$ cat src/rtl/hid_report_scheduler.sv
// hid_report_scheduler: slot timing, motion residual accumulation and the
// USB IN endpoint handshake for the periodic HID report path.
//
// state      | meaning
// -----------+-----------------------------------------------------------
// S_IDLE     | waiting for the next slot event
// S_LOAD     | one cycle: report fields latched, tick_1khz high
// S_WAIT_FMT | waiting up to 4 cycles for the formatter's rpt_valid
// S_SEND     | ep_send high until the endpoint accepts with ep_ready
// S_WAIT_ACK | waiting for the host ack; timeout retries or drops the frame
module hid_report_scheduler #(
  parameter int CLK_HZ      = 100000000,
  parameter int RATE_HZ     = 1000,
  parameter int ACK_TIMEOUT = 5000,
  parameter int MAX_RETRY   = 3
) (
  input  logic              clk,
  input  logic              rst_n,
  input  logic              enable,
  input  logic              mv_valid,
  input  logic signed [15:0] mv_dx,
  input  logic signed [15:0] mv_dy,
  input  logic [1:0]        mv_buttons,
  input  logic [3:0]        safety_flags,
  output logic              tick_1khz,
  output logic signed [7:0] dx,
  output logic signed [7:0] dy,
  output logic [1:0]        buttons,
  output logic [3:0]        safety_out,
  output logic [7:0]        frame_id,
  input  logic              rpt_valid,
  output logic              ep_send,
  input  logic              ep_ready,
  input  logic              ep_ack,
  output logic [7:0]        overrun_cnt,
  output logic [7:0]        drop_cnt
);

  localparam int DIV    = CLK_HZ / RATE_HZ;
  localparam int SLOT_W = $clog2(DIV);
  localparam int TMR_W  = $clog2(ACK_TIMEOUT + 1);
  localparam int RTY_W  = (MAX_RETRY < 1) ? 1 : $clog2(MAX_RETRY + 1);

  localparam logic [SLOT_W-1:0] SLOT_LAST = SLOT_W'(DIV - 1);
  localparam logic [TMR_W-1:0]  ACK_LOAD  = TMR_W'(ACK_TIMEOUT - 1);
  localparam logic [RTY_W-1:0]  RTY_MAX   = RTY_W'(MAX_RETRY);

  typedef enum logic [2:0] {
    S_IDLE,
    S_LOAD,
    S_WAIT_FMT,
    S_SEND,
    S_WAIT_ACK
  } state_t;

  state_t             state;
  logic [SLOT_W-1:0]  slot_cnt;
  logic               slot_evt;
  logic [1:0]         fmt_tmr;
  logic [TMR_W-1:0]   ack_tmr;
  logic [RTY_W-1:0]   retry;
  logic signed [15:0] acc_x, acc_y;
  logic signed [15:0] add_x, add_y;
  logic signed [7:0]  sub_x, sub_y;
  logic signed [17:0] sum_x, sum_y;
  logic               halt;

  assign halt = safety_flags[3];

  function automatic logic signed [15:0] sat16(input logic signed [17:0] v);
    if (v > 18'sd32767)       return 16'sh7fff;
    else if (v < -18'sd32768) return 16'sh8000;
    else                      return v[15:0];
  endfunction

  function automatic logic signed [7:0] clamp127(input logic signed [15:0] v);
    if (v > 16'sd127)       return 8'sd127;
    else if (v < -16'sd127) return -8'sd127;
    else                    return v[7:0];
  endfunction

  // Slot counter: free-runs 0..DIV-1 while enabled, parked at 0 otherwise
  always_ff @(posedge clk or negedge rst_n) begin
    if (!rst_n) begin
      slot_cnt <= '0;
    end else if (!enable || slot_cnt == SLOT_LAST) begin
      slot_cnt <= '0;
    end else begin
      slot_cnt <= slot_cnt + SLOT_W'(1);
    end
  end

  assign slot_evt = enable && (slot_cnt == SLOT_LAST);

  // Residual update: the emitted value (held in dx/dy) is only subtracted in LOAD,
  // so a sample landing in that same cycle stays in the residual
  always_comb begin
    add_x = (mv_valid && !halt) ? mv_dx : 16'sd0;
    add_y = (mv_valid && !halt) ? mv_dy : 16'sd0;
    sub_x = (state == S_LOAD) ? dx : 8'sd0;
    sub_y = (state == S_LOAD) ? dy : 8'sd0;
    sum_x = $signed({{2{acc_x[15]}}, acc_x}) + $signed({{2{add_x[15]}}, add_x})
          - $signed({{10{sub_x[7]}}, sub_x});
    sum_y = $signed({{2{acc_y[15]}}, acc_y}) + $signed({{2{add_y[15]}}, add_y})
          - $signed({{10{sub_y[7]}}, sub_y});
  end

  // Saturating accumulators; a halted report discards the whole residual
  always_ff @(posedge clk or negedge rst_n) begin
    if (!rst_n) begin
      acc_x <= '0;
      acc_y <= '0;
    end else if (state == S_LOAD && safety_out[3]) begin
      acc_x <= '0;
      acc_y <= '0;
    end else begin
      acc_x <= sat16(sum_x);
      acc_y <= sat16(sum_y);
    end
  end

  // Report sequencing FSM with registered handshake outputs and counters
  always_ff @(posedge clk or negedge rst_n) begin
    if (!rst_n) begin
      state       <= S_IDLE;
      tick_1khz   <= 1'b0;
      dx          <= '0;
      dy          <= '0;
      buttons     <= '0;
      safety_out  <= '0;
      frame_id    <= '0;
      ep_send     <= 1'b0;
      overrun_cnt <= '0;
      drop_cnt    <= '0;
      fmt_tmr     <= '0;
      ack_tmr     <= '0;
      retry       <= '0;
    end else begin
      tick_1khz <= 1'b0;
      if (slot_evt && state != S_IDLE && overrun_cnt != 8'hff) begin
        overrun_cnt <= overrun_cnt + 8'd1;
      end
      case (state)
        S_IDLE: begin
          if (slot_evt) begin
            state      <= S_LOAD;
            tick_1khz  <= 1'b1;
            dx         <= halt ? 8'sd0 : clamp127(acc_x);
            dy         <= halt ? 8'sd0 : clamp127(acc_y);
            buttons    <= halt ? 2'b00 : mv_buttons;
            safety_out <= safety_flags;
            frame_id   <= frame_id + 8'd1;
            retry      <= '0;
          end
        end
        S_LOAD: begin
          state   <= S_WAIT_FMT;
          fmt_tmr <= 2'd3;
        end
        S_WAIT_FMT: begin
          if (rpt_valid) begin
            state   <= S_SEND;
            ep_send <= 1'b1;
          end else if (fmt_tmr == 2'd0) begin
            state <= S_IDLE;
            if (drop_cnt != 8'hff) drop_cnt <= drop_cnt + 8'd1;
          end else begin
            fmt_tmr <= fmt_tmr - 2'd1;
          end
        end
        S_SEND: begin
          if (ep_ready) begin
            state   <= S_WAIT_ACK;
            ep_send <= 1'b0;
            ack_tmr <= ACK_LOAD;
          end
        end
        S_WAIT_ACK: begin
          // ACK_TIMEOUT ack-less cycles in this state trigger the retry decision
          if (ep_ack) begin
            state <= S_IDLE;
          end else if (ack_tmr == '0) begin
            if (retry < RTY_MAX) begin
              retry   <= retry + RTY_W'(1);
              state   <= S_SEND;
              ep_send <= 1'b1;
            end else begin
              state <= S_IDLE;
              if (drop_cnt != 8'hff) drop_cnt <= drop_cnt + 8'd1;
            end
          end else begin
            ack_tmr <= ack_tmr - TMR_W'(1);
          end
        end
        default: begin
          state   <= S_IDLE;
          ep_send <= 1'b0;
        end
      endcase
    end
  end

endmodule

$ cat config.mk
export PLATFORM = ihp-sg13g2
export DESIGN_NAME = hid_report_scheduler
export DESIGN_NICKNAME = d
export VERILOG_FILES = /design/src/rtl/hid_report_scheduler.sv
export SDC_FILE = /design/constraint.sdc
export NUM_CORES = 1
export LEC_CHECK = 0
export ABC_CLOCK_PERIOD_IN_PS = 4400
export BUFFER_PORTS_ARGS = -buffer_cell sg13g2_buf_4
export CAP_MARGIN = 20
export CORE_MARGIN = 18
export CORE_UTILIZATION = 55
export DETAILED_ROUTE_END_ITERATION = 10
export PLACE_DENSITY = 0.75
export SLEW_MARGIN = 40
export SYNTH_ARGS = -nofsm -noshare
export SYNTH_HDL_FRONTEND = slang
export SYNTH_SLANG_ARGS = --single-unit
$ cat constraint.sdc
create_clock -name clk -period 4.4 [get_ports clk]
set_clock_uncertainty 0.1 [all_clocks]
set_input_delay 0.22 -clock clk [delete_from_list [all_inputs] [get_ports clk]]
set_output_delay 0.22 -clock clk [all_outputs]
set_load 0.01 [all_outputs]
==> results by group, run 1 <==
Clock tree
  – CTS H-Tree Depth: 5
  – Root Buffer: buf_8
  – CTS tree: done
  – Clock-pin slew on the worst setup and hold paths: ~20 ps
  – Clock sinks: 117
  – Worst-Skew Late Latency: 370 ps
  – Clock Path Buffers: 3
  – Setup Buffers After CTS: 0
  – Total CTS buffers: 49

Timing
  – Worst-Margin Slew: 524 ps
  – Endpoints failing hold: 0
  – Relative slew slack: 79.1%
  – Max-fanout violation count: 1
  – Fmax achieved: approximately 300 MHz
  – Sum Neg Setup Slack: 0 ps
  – Final min period: 3320 ps
  – Final slew viol count: 0
  – Period Utilization, post-route: 75.6%
  – RSZ-0062 raised after global routing: no
  – Final setup vio count: 0

Setup path
  – WS Path Type: flip-flop to flip-flop
  – Worst Setup Start Kind: flip-flop
  – WP data arrival: 3470 ps
  – CP top delay family: compound AO/OA/AOI/OAI gates
  – Crit path largest cell delay: 510 ps
  – Worst path cell trace: buf_1 > inv_1 > buf_1 > buf_1 > nand3_1 > a21oi_1 > nor3_1 > o21ai_1 > nand4_1 > a221oi_1 > nand2_1 > a21o_1 > a21oi_1 > nor3_1 > xnor2_1 > a21o_1
  – Req. time, crit path: ~4600 ps
  – Slowest CP cell: a221oi_1
  – Top cell by count, worst path: buf_1
  – Critical path endpoint category: flip-flop
  – CP Max Fanout: 8
  – CP bufs+invs: 4

Floorplan
  – Initial Util: 55.6%
  – Die Area: 47900 µm²
  – Die Ht: 219 µm
  – Chip Width: 219 µm
  – I/O pins: 93
  – Tapcell Cnt: 0
  – Row cnt: 48
  – Core ar.: 33100 µm²

Final layout
  – Final instance area: 21000 µm²
  – Share of post-route cells with drive strength above 1: 10.4%
  – Final cell count without fillers: 1527
  – Most common cell after layout, fill and taps aside: o21ai_1
  – Post-Route Utilization: 63.6%
  – Area grow syn2layout: 14.4%
  – Seq. cell area: 5730 µm²
  – Number of fillers in the final layout: approximately 1700
  – Nets@finish: 1563
  – Most frequent cells in the layout: 159 x o21ai_1, 136 x nand2_1, 124 x nor2_1
  – # diodes: 0
  – Multi-input logic area: 11200 µm²

Placement
  – GP Congestion: 0.519
  – # placed instances: 1455
  – Quantity of I/O buffers inserted on ports: around 90
  – Post-DP Area: 19300 µm²
  – Dpl hpwl: 29.2 mm

Yosys
  – Synthesized instance count: 1392
  – Post-Syn Nets: 1437
  – Compound-Gate Fraction of Synth Area: 20.3%
  – Cell variety after synth: 37
  – Simple-Gate Fraction of Synth Area: 27.9%
  – Netlist Area Pre-Place: roughly 18000 µm²
  – Ys Warns: 1
  – Largest family of logic cells by synthesized area: simple AND/OR/NAND/NOR gates
  – Flops & latches, synth: ~120
  – Post-synthesis xor/xnor area fraction: 10.7%
  – Syn avg cell area: 13.2 µm²
  – Mux contribution to synthesized area: 2.07%
  – Post-synthesis sequential area ratio: 31.2%

Route
  – DR pass1 iterations: 5
  – DRC viols: 0
  – Vias: 10000
  – Vias per inst: 6.57
  – Initial detailed-routing violation count: 694
  – DRT antenna net count: 0
  – Wire length per cell: 24.5 µm
  – WL final: 37.4 mm

Run status
  – Failing checks: fanout limit
  – Status: finished with violations

Global route
  – First-pass GRT wire length: slightly above 60 mm
  – Vias in the first global route: 9842
  – Antenna violations before repair: 0
  – Global Route Usage Sum: a little over 10%
  – Pin count of the biggest net entering global routing: 17
  – Total grt overflow: 0

Power and ir drop
  – Worst-case vdd ir drop: ~4.6 mV
  – Leak pwr: a little under 900 nW
  – Power Dens Cells: about 290 nW/µm²

Hold path
  – Hold Crit Class: input pin to flip-flop

Run
  – Max cap viols: 0
-- worst reg2reg max path, delay by kind of cell, from the launching register on --
family / cells / stage delay, ps
AND/OR/NAND/NOR: 5 / 870
XOR/XNOR: 1 / 100
AO/OA/AOI/OAI: 6 / 1170
buffers and inverters: 4 / 730
flip-flops: 1 / 220
-- path summary, 6_finish.rpt --
| check | endpoint | from | depth (start not counted) | slack, ps |
|---|---|---|---|---|
| hold reg to reg | frame_id[7]$_DFFE_PN0P_ | frame_id[7]$_DFFE_PN0P_ | 1 | 180 |
| setup reg to reg | acc_x[10]$_DFF_PN0_ | state[2]$_DFFE_PN0P_ | 16 | 1080 |
| setup / recovery | acc_x[10]$_DFF_PN0_ | state[2]$_DFFE_PN0P_ | 16 | 1080 |
| hold / removal | acc_x[15]$_DFF_PN0_ | mv_dx[15] | 3 | 50 |
| min in group asynchronous | state[0]$_DFFE_PN0P_ | rst_n | 2 | 350 |
| max in group asynchronous | acc_x[14]$_DFF_PN0_ | rst_n | 5 | 3070 |
-- through the flow --
step	hold WS, ps	total power, mW	setup WS [ps]
after floorplan	160	4.14	1920
after global placement	172	4.46	1240
after detailed placement	178	4.50	1140
after CTS	28.4	6.04	1130
after global routing	49.7	6.41	804
final	54.0	6.07	1080
-- flip-flops by register name, summed over array words and instances (netlist names) --
register,cells
acc_x,16
acc_y,16
ack_tmr,13
buttons,2
drop_cnt,8
dx,8
dy,8
ep_send,1
fmt_tmr,2
frame_id,8
overrun_cnt,8
retry,2
safety_out,4
slot_cnt,17
state,3
tick_1khz,1
-- Yosys cell counts --
| library cell | count | area [µm²] |
|---|---|---|
| nor3_1 | 39 | 354 |
| a21o_2 | 3 | 43.5 |
| a21o_1 | 53 | 673 |
| a21oi_2 | 1 | 14.5 |
| nor4_1 | 17 | 185 |
| o21ai_1 | 159 | 1440 |
| nor2_1 | 124 | 900 |
| nand3_1 | 55 | 499 |
| inv_1 | 55 | 299 |
| buf_2 | 15 | 136 |
| and3_1 | 18 | 229 |
| nor2b_1 | 20 | 181 |
| or4_1 | 5 | 72.6 |
| a21oi_1 | 79 | 717 |
| nor2b_2 | 1 | 12.7 |
| or3_1 | 5 | 63.5 |
| nand4_1 | 28 | 305 |
| a22oi_1 | 38 | 412 |
| nand3b_1 | 21 | 267 |
| nand2_1 | 136 | 987 |
| buf_8 | 8 | 189 |
| nand2_2 | 4 | 43.5 |
| xor2_1 | 26 | 377 |
| buf_16 | 1 | 45.4 |
| nor2_2 | 3 | 32.7 |
| or2_1 | 16 | 145 |
| and4_1 | 11 | 160 |
| mux2_1 | 21 | 381 |
| a221oi_1 | 29 | 421 |
| buf_1 | 96 | 697 |
| xnor2_1 | 109 | 1580 |
| nor3_2 | 4 | 65.3 |
| buf_4 | 6 | 87.1 |
| nand2b_2 | 2 | 29.0 |
| nand2b_1 | 28 | 254 |
| dfrbpq_1 | 117 | 5730 |
| and2_1 | 39 | 354 |
-- cell type report --
| cell class | count | area share (%) |
|---|---|---|
| multi-input combinational | 1094 | 53.3 |
| sequential | 117 | 27.2 |
| timing repair buffer | 201 | 10.6 |
| clock buffer | 49 | 7.15 |
| inverter | 55 | 1.42 |
| clock inverter | 11 | 0.285 |
-- per-layer routing --
metal	track usage [%]	vias to the layer above	wire length, µm
Metal5	0	-	15
Metal3	15.8	316	16000
Metal4	0.295	6	1680
Metal1	-	5159	-
Metal2	26.6	4555	19700
-- power by group --
part           switching [mW]  internal (mW)  total [mW]
combinational            1.49           1.12        2.61
clock                   0.432           1.08        1.52
sequential              0.169           1.78        1.95
-- cells by family after synthesis --
kind of cell              Yosys count
AOI/OAI and AO/OA                 362
xor gates and xnor gates          135
buffers and inverters             181
DFF                               117
muxes                              21
and+or+nand+nor                   576
-- timing repair --
item,in CTS,in global routing
hold buffers,12,0
gates resized for setup,0,0
hold endpoints to repair,13,0
Note: power is estimated with default switching activity, not from simulation.
==> inputs of run 2 (changes only) <==
- ABC_CLOCK_PERIOD_IN_PS: 4400 -> 3000
- PLACE_DENSITY: 0.75 -> 0.78
- clock period: 4.4 -> 3 ns (I/O delays scaled with it)
==> run 2 against run 1 <==
Highest routed layer is now Metal4. Via count grew 3.4%. Cell count grew 2.5%. Clock power grew 46%. Sequential cell count is the same. Core utilization grew 1.0 points. The run still ends with fanout limit unresolved. Sequential power grew 48%. Worst hold slack lost 14 ps. Largest power group unchanged.
==> results by group, run 2 (same netlist as run 1, synthesis figures left out) <==
Run status
  – Status: finished with violations
  – Failing checks: fanout limit

Power and ir drop
  – Sw frac: 34.7%
  – Int Pwr: 5.94 mW
  – Switching Power: 3.15 mW
  – Worst-case vdd ir drop: 9.36 mV
  – Seq pwr share: 31.6%
  – Comb power frac: 43.9%
  – Clock power share: roughly 24%
  – Power Dens Cells: about 430 nW/µm²
  – Leak pwr: 874 nW
  – Total power: 9.10 mW

Run
  – Max cap viols: 0

Final layout
  – Most flops, register: slot_cnt
  – Multi-input logic area: 11200 µm²
  – Final cell count without fillers: 1565
  – Top Registers: slot_cnt (17), acc_x (16), acc_y (16)
  – Nets@finish: 1601
  – Area grow syn2layout: 16.3%
  – # diodes: 0
  – Most frequent cells in the layout: 159 x o21ai_1, 136 x nand2_1, 123 x nor2_1
  – Max reg flops: 17
  – Post-Route Utilization: 64.6%
  – Final instance area: 21400 µm²
  – Share of post-route cells with drive strength above 1: 11.8%
  – Number of fillers in the final layout: 1712
  – Seq. cell area: 5730 µm²
  – Most common cell after layout, fill and taps aside: o21ai_1

Timing
  – Worst-Margin Slew: 476 ps
  – Final slew viol count: 0
  – Final Worst Setup Slack: 176 ps
  – Endpoints failing hold: 0
  – Relative slew slack: 81.0%
  – Final min period: 2820 ps
  – Final setup vio count: 0
  – Sum Neg Setup Slack: 0 ps
  – Fmax achieved: about 350 MHz
  – Minimum hold slack: between 30 and 40 ps
  – Max-fanout violation count: 1
  – Period Utilization, post-route: 94.1%

Global route
  – Global Route Usage Sum: 10.7%
  – First-pass GRT wire length: 62.1 mm
  – Total grt overflow: 0
  – Antenna violations before repair: 0
  – Vias in the first global route: 9882
  – Pin count of the biggest net entering global routing: 17

Floorplan
  – Initial Util: between 50% and 60%
  – Tapcell Cnt: 0
  – Chip Width: 219 µm
  – I/O pins: 93
  – Core ar.: 33100 µm²
  – Die Area: 47900 µm²
  – Row cnt: 48
  – Die Ht: approximately 220 µm

Hold path
  – Hold Crit Class: input pin to async pin

Route
  – Vias per inst: 6.63
  – Wl on Metal2: 20.4 mm
  – DRT antenna net count: 0
  – Vias: 10400
  – WL final: 38.6 mm
  – DR pass1 iterations: 7
  – Wire length per cell: approximately 25 µm
  – Metal3 WL: 16.2 mm
  – Initial detailed-routing violation count: approximately 650
  – Metal4 wire len: between 2 and 2.5 mm
  – Top sig layer: Metal4
  – DRC viols: 0

Clock tree
  – CTS H-Tree Depth: 5
  – Clock sinks: 117
  – Total CTS buffers: 49
  – Worst-Skew Late Latency: about 370 ps
  – CTS tree: done
  – Clock-pin slew on the worst setup and hold paths: around 20 ps
  – Clock Path Buffers: 3
  – Root Buffer: buf_8

Setup path
  – WS Path Type: flip-flop to flip-flop
  – Req. time, crit path: 3120 ps
  – Worst Setup Start Kind: flip-flop
  – Worst path cell trace: nand2b_2 > nor3_2 > buf_1 > mux2_1 > a221oi_1 > xnor2_1 > nor2b_1 > and4_1 > a221oi_1 > buf_2 > o21ai_1 > a22oi_1 > a21o_2 > a21o_2 > buf_2 > o21ai_1
  – Slowest CP cell: a21o_2
  – CP Max Fanout: 8
  – Crit path largest cell delay: 220 ps
  – WP data arrival: roughly 3000 ps
  – Critical path endpoint category: flip-flop

Placement
  – # placed instances: between 1000 and 1500
  – Quantity of I/O buffers inserted on ports: 92
  – Post-DP Area: 19500 µm²
  – GP Congestion: 0.521
  – Dpl hpwl: 29.6 mm
  – Pre-CTS setup slack: 9.26 ps
run 2: power by group through the flow:
stage / sequential [mW] / clock [mW] / combinational [mW]
2_1_floorplan: 2.70 / 0 / 3.37
3_3_place_gp: 2.88 / 0 / 3.71
3_5_place_dp: 2.88 / 0 / 3.80
4_1_cts: 2.87 / 2.23 / 3.85
5_1_grt: 2.91 / 2.31 / 4.39
6_report: 2.88 / 2.22 / 4.00
run 2: final cells by class:
type                       count  area share [%]
multi-input combinational   1094            52.4
sequential                   117            26.8
timing repair buffer         239            12.0
clock buffer                  49            7.04
inverter                      55            1.41
clock inverter                11           0.280
run 2: worst max-delay path: cells and delay by family (launching register included):
| family | cells | cell delay, ps |
|---|---|---|
| multiplexers | 1 | 170 |
| AO/OA/AOI/OAI | 7 | 950 |
| AND/OR/NAND/NOR | 4 | 710 |
| flip-flops | 1 | 200 |
| buffers and inverters | 3 | 390 |
| XOR/XNOR | 1 | 160 |
run 2: worst paths after layout:
check / from / to / slack, ps / cells after the start
worst max-delay path: state[1]$_DFFE_PN0P_ / acc_x[6]$_DFF_PN0_ / 180 / 16
worst min register to register: frame_id[7]$_DFFE_PN0P_ / frame_id[7]$_DFFE_PN0P_ / 180 / 1
min in group clk: safety_flags[3] / dy[1]$_DFFE_PN0P_ / 80 / 4
max in group asynchronous: rst_n / acc_x[10]$_DFF_PN0_ / 2030 / 5
worst min-delay path: rst_n / overrun_cnt[3]$_DFFE_PN0P_ / 40 / 2
worst max register to register: state[1]$_DFFE_PN0P_ / acc_x[6]$_DFF_PN0_ / 180 / 16
run 2: metal layers:
metal | global-route usage (%) | vias to the layer above
Metal4 | 0.147 | 0
Metal1 | - | 5238
Metal5 | 0 | -
Metal3 | 15.8 | 408
Metal2 | 28.1 | 4732
run 2: repair_timing:
item                                   CTS  global route
hold buffers                            12             0
setup buffers                            0            16
endpoints found under the hold margin   22             0
gates resized for setup                  1             7
pin swaps                                0            12
setup endpoints to repair                8            30
cloned                                   0             0
==> inputs of run 3 (changes only) <==
- RECOVER_POWER: not set -> 100
==> run 3 against run 2 <==
The flow still finishes with violations (fanout limit). Wire length grew 0.25%. Register-to-register slack is essentially flat. Worst hold slack gained 40 ps. Die area is the same. Worst setup slack gained 12 ps. Global-route usage is the same. Largest cell class unchanged. Fmax grew 0.44%. Core utilization shrank 0.58 points. Non-clock buffer count is the same. Via count is essentially flat.
==> results by group, run 3 (same netlist as run 1, synthesis figures left out) <==
Setup path
  – Critical Path Source: state[1]$_DFFE_PN0P_
  – CP top delay family: simple AND/OR/NAND/NOR gates
  – Req. time, crit path: ~3200 ps
  – Crit path largest cell delay: around 240 ps
  – WS Path Type: flip-flop to flip-flop
  – FF-to-FF setup slack: 190 ps
  – R2R depth: 16
  – Worst Setup Start Kind: flip-flop
  – CP endpoint: acc_y[10]$_DFF_PN0_
  – Slowest CP cell: xnor2_1
  – Worst r2r src: state[1]$_DFFE_PN0P_
  – Worst path depth: 16
  – WP data arrival: 2960 ps
  – Critical path endpoint category: flip-flop
  – Worst path cell trace: nand2b_2 > buf_1 > nor3_2 > xnor2_1 > mux2_1 > nand4_1 > a221oi_1 > buf_2 > buf_1 > o21ai_1 > o21ai_1 > nor3_1 > mux2_1 > and4_1 > xnor2_1 > a21o_1
  – End of the worst register-to-register path: acc_y[10]$_DFF_PN0_
  – CP bufs+invs: 3
  – CP Max Fanout: 7

Global route
  – Global Route Usage Sum: 10.7%
  – First-pass GRT wire length: between 60 and 70 mm
  – Antenna violations before repair: 0
  – GRT Metal2 Usage: 28.1%
  – Pin count of the biggest net entering global routing: 17
  – Total grt overflow: 0
  – Grt Metal3 use: 15.8%
  – Vias in the first global route: 9882
  – Metal4 track demand over resource: 0.147%
  – Busiest grt layer: Metal2

Power and ir drop
  – Int Pwr: 5.94 mW
  – Comb power frac: 43.9%
  – Leak pwr: 874 nW
  – Switching Power: 3.15 mW
  – Sw frac: 34.6%
  – Worst-case vdd ir drop: 9.27 mV
  – Seq pwr share: between 30% and 40%
  – Power Dens Cells: 429 nW/µm²
  – Total power: 9.09 mW
  – Clock power share: between 20% and 30%

Floorplan
  – Die Ht: 219 µm
  – Tapcell Cnt: 0
  – Row cnt: between 40 and 50
  – Chip Width: 219 µm
  – Core ar.: 33100 µm²
  – Initial Util: between 50% and 60%
  – I/O pins: 93
  – Die Area: 47900 µm²

Final layout
  – Post-Route Utilization: ~64%
  – Top Registers: slot_cnt (17), acc_x (16), acc_y (16)
  – Most flops, register: slot_cnt
  – # diodes: 0
  – Nets@finish: 1601
  – Number of fillers in the final layout: 1734
  – Most common cell after layout, fill and taps aside: o21ai_1
  – Max reg flops: 17
  – Share of post-route cells with drive strength above 1: roughly 8.6%
  – Most frequent cells in the layout: 159 x o21ai_1, 138 x buf_1, 136 x nand2_1
  – Area grow syn2layout: 15.2%

Run status
  – Status: finished with violations
  – Failing checks: fanout limit

Hold path
  – Hold Crit Class: input pin to flip-flop
  – Worst hold stages: 4

Clock tree
  – Clock-pin slew on the worst setup and hold paths: 20 ps
  – CTS tree: done
  – CTS H-Tree Depth: 5
  – Total CTS buffers: about 50
  – Clock sinks: 117
  – Worst-Skew Late Latency: around 370 ps
  – Clock Path Buffers: 3
  – Root Buffer: buf_8

Timing
  – Max-fanout violation count: 1
  – Endpoints failing hold: 0
  – Worst-Margin Slew: 473 ps
  – Final Worst Setup Slack: around 190 ps
  – Final slew viol count: 0
  – Period Utilization, post-route: 93.7%
  – Fmax achieved: 356 MHz
  – Final min period: approximately 2800 ps
  – Relative slew slack: 81.1%
  – Final setup vio count: 0

Route
  – Vias per inst: 6.63
  – DR pass1 iterations: 5
  – DRT antenna net count: 0
  – DRC viols: 0
  – Wire length per cell: 24.8 µm
  – WL final: 38.7 mm
  – Initial detailed-routing violation count: 660
  – Vias: 10400

Placement
  – Dpl hpwl: 29.6 mm
  – GP Congestion: 0.521
  – Pre-CTS setup slack: 9.26 ps
  – Quantity of I/O buffers inserted on ports: 92

Run
  – Max cap viols: 0
[run 3: how the worst min path moves through the flow]
stage / slack, ps / from / to
after floorplan: 140 / enable / slot_cnt[2]$_DFF_PN0_
after global placement: 170 / frame_id[7]$_DFFE_PN0P_ / frame_id[7]$_DFFE_PN0P_
after detailed placement: 180 / frame_id[7]$_DFFE_PN0P_ / frame_id[7]$_DFFE_PN0P_
after CTS: 10 / rst_n / overrun_cnt[3]$_DFFE_PN0P_
after global routing: 60 / safety_flags[3] / dy[2]$_DFFE_PN0P_
final: 80 / safety_flags[3] / dx[7]$_DFFE_PN0P_
[run 3: area by class of cell]
class | instances | area, µm² | area share (%)
inverters | 55 | 301 | 1.42
clock inverters | 11 | 59.9 | 0.283
flip-flops and latches | 117 | 5730 | 27.1
clock buffers | 49 | 1500 | 7.10
multi-input cells | 1094 | 11200 | 52.9
repair buffers | 239 | 2390 | 11.3
[run 3: routing by layer]
metal   routed length [µm]  up-vias
Metal2               20300     4718
Metal4                2180        0
Metal3               16300      424
Metal5                   0        -
Metal1                   -     5237
[run 3: worst register-to-register path: stages, from the launching register on]
cell	delay, ps
dfrbpq_1	200
nand2b_2	170
buf_1	230
nor3_2	120
xnor2_1	240
mux2_1	190
nand4_1	170
a221oi_1	190
buf_2	130
buf_1	110
o21ai_1	80
o21ai_1	100
nor3_1	120
mux2_1	150
and4_1	170
xnor2_1	100
a21o_1	120
[run 3: repair_timing]
action                                 in CTS  in global routing
setup buffers                               0                 16
cloned                                      0                  0
endpoints found under the hold margin      22                  0
resized for setup                           1                  7
hold buffers                               12                  0
setup endpoints to repair                   8                 30
pin swaps                                   0                 12
[run 3: power by group through the flow]
stage | clock (mW) | sequential (mW) | combinational (mW)
finish | 2.22 | 2.88 | 3.99
CTS | 2.23 | 2.87 | 3.85
global placement | 0 | 2.88 | 3.71
global route | 2.31 | 2.91 | 4.38
floorplan | 0 | 2.70 | 3.37
detailed placement | 0 | 2.88 | 3.80
[run 3: through the flow]
| stage | hold slack, ps | instances | area (µm²) | TNS (ps) |
|---|---|---|---|---|
| 6_report | 80.0 | 1565 | 21200 | 0 |
| 5_1_grt | 61.7 | 1565 | 21200 | -15.8 |
| 4_1_cts | 13.8 | 1549 | 21200 | 0 |
| 3_5_place_dp | 180 | 1477 | 19500 | 0 |
| 3_3_place_gp | 173 | 1477 | 19500 | 0 |
| 2_1_floorplan | 137 | 1392 | 18400 | 0 |
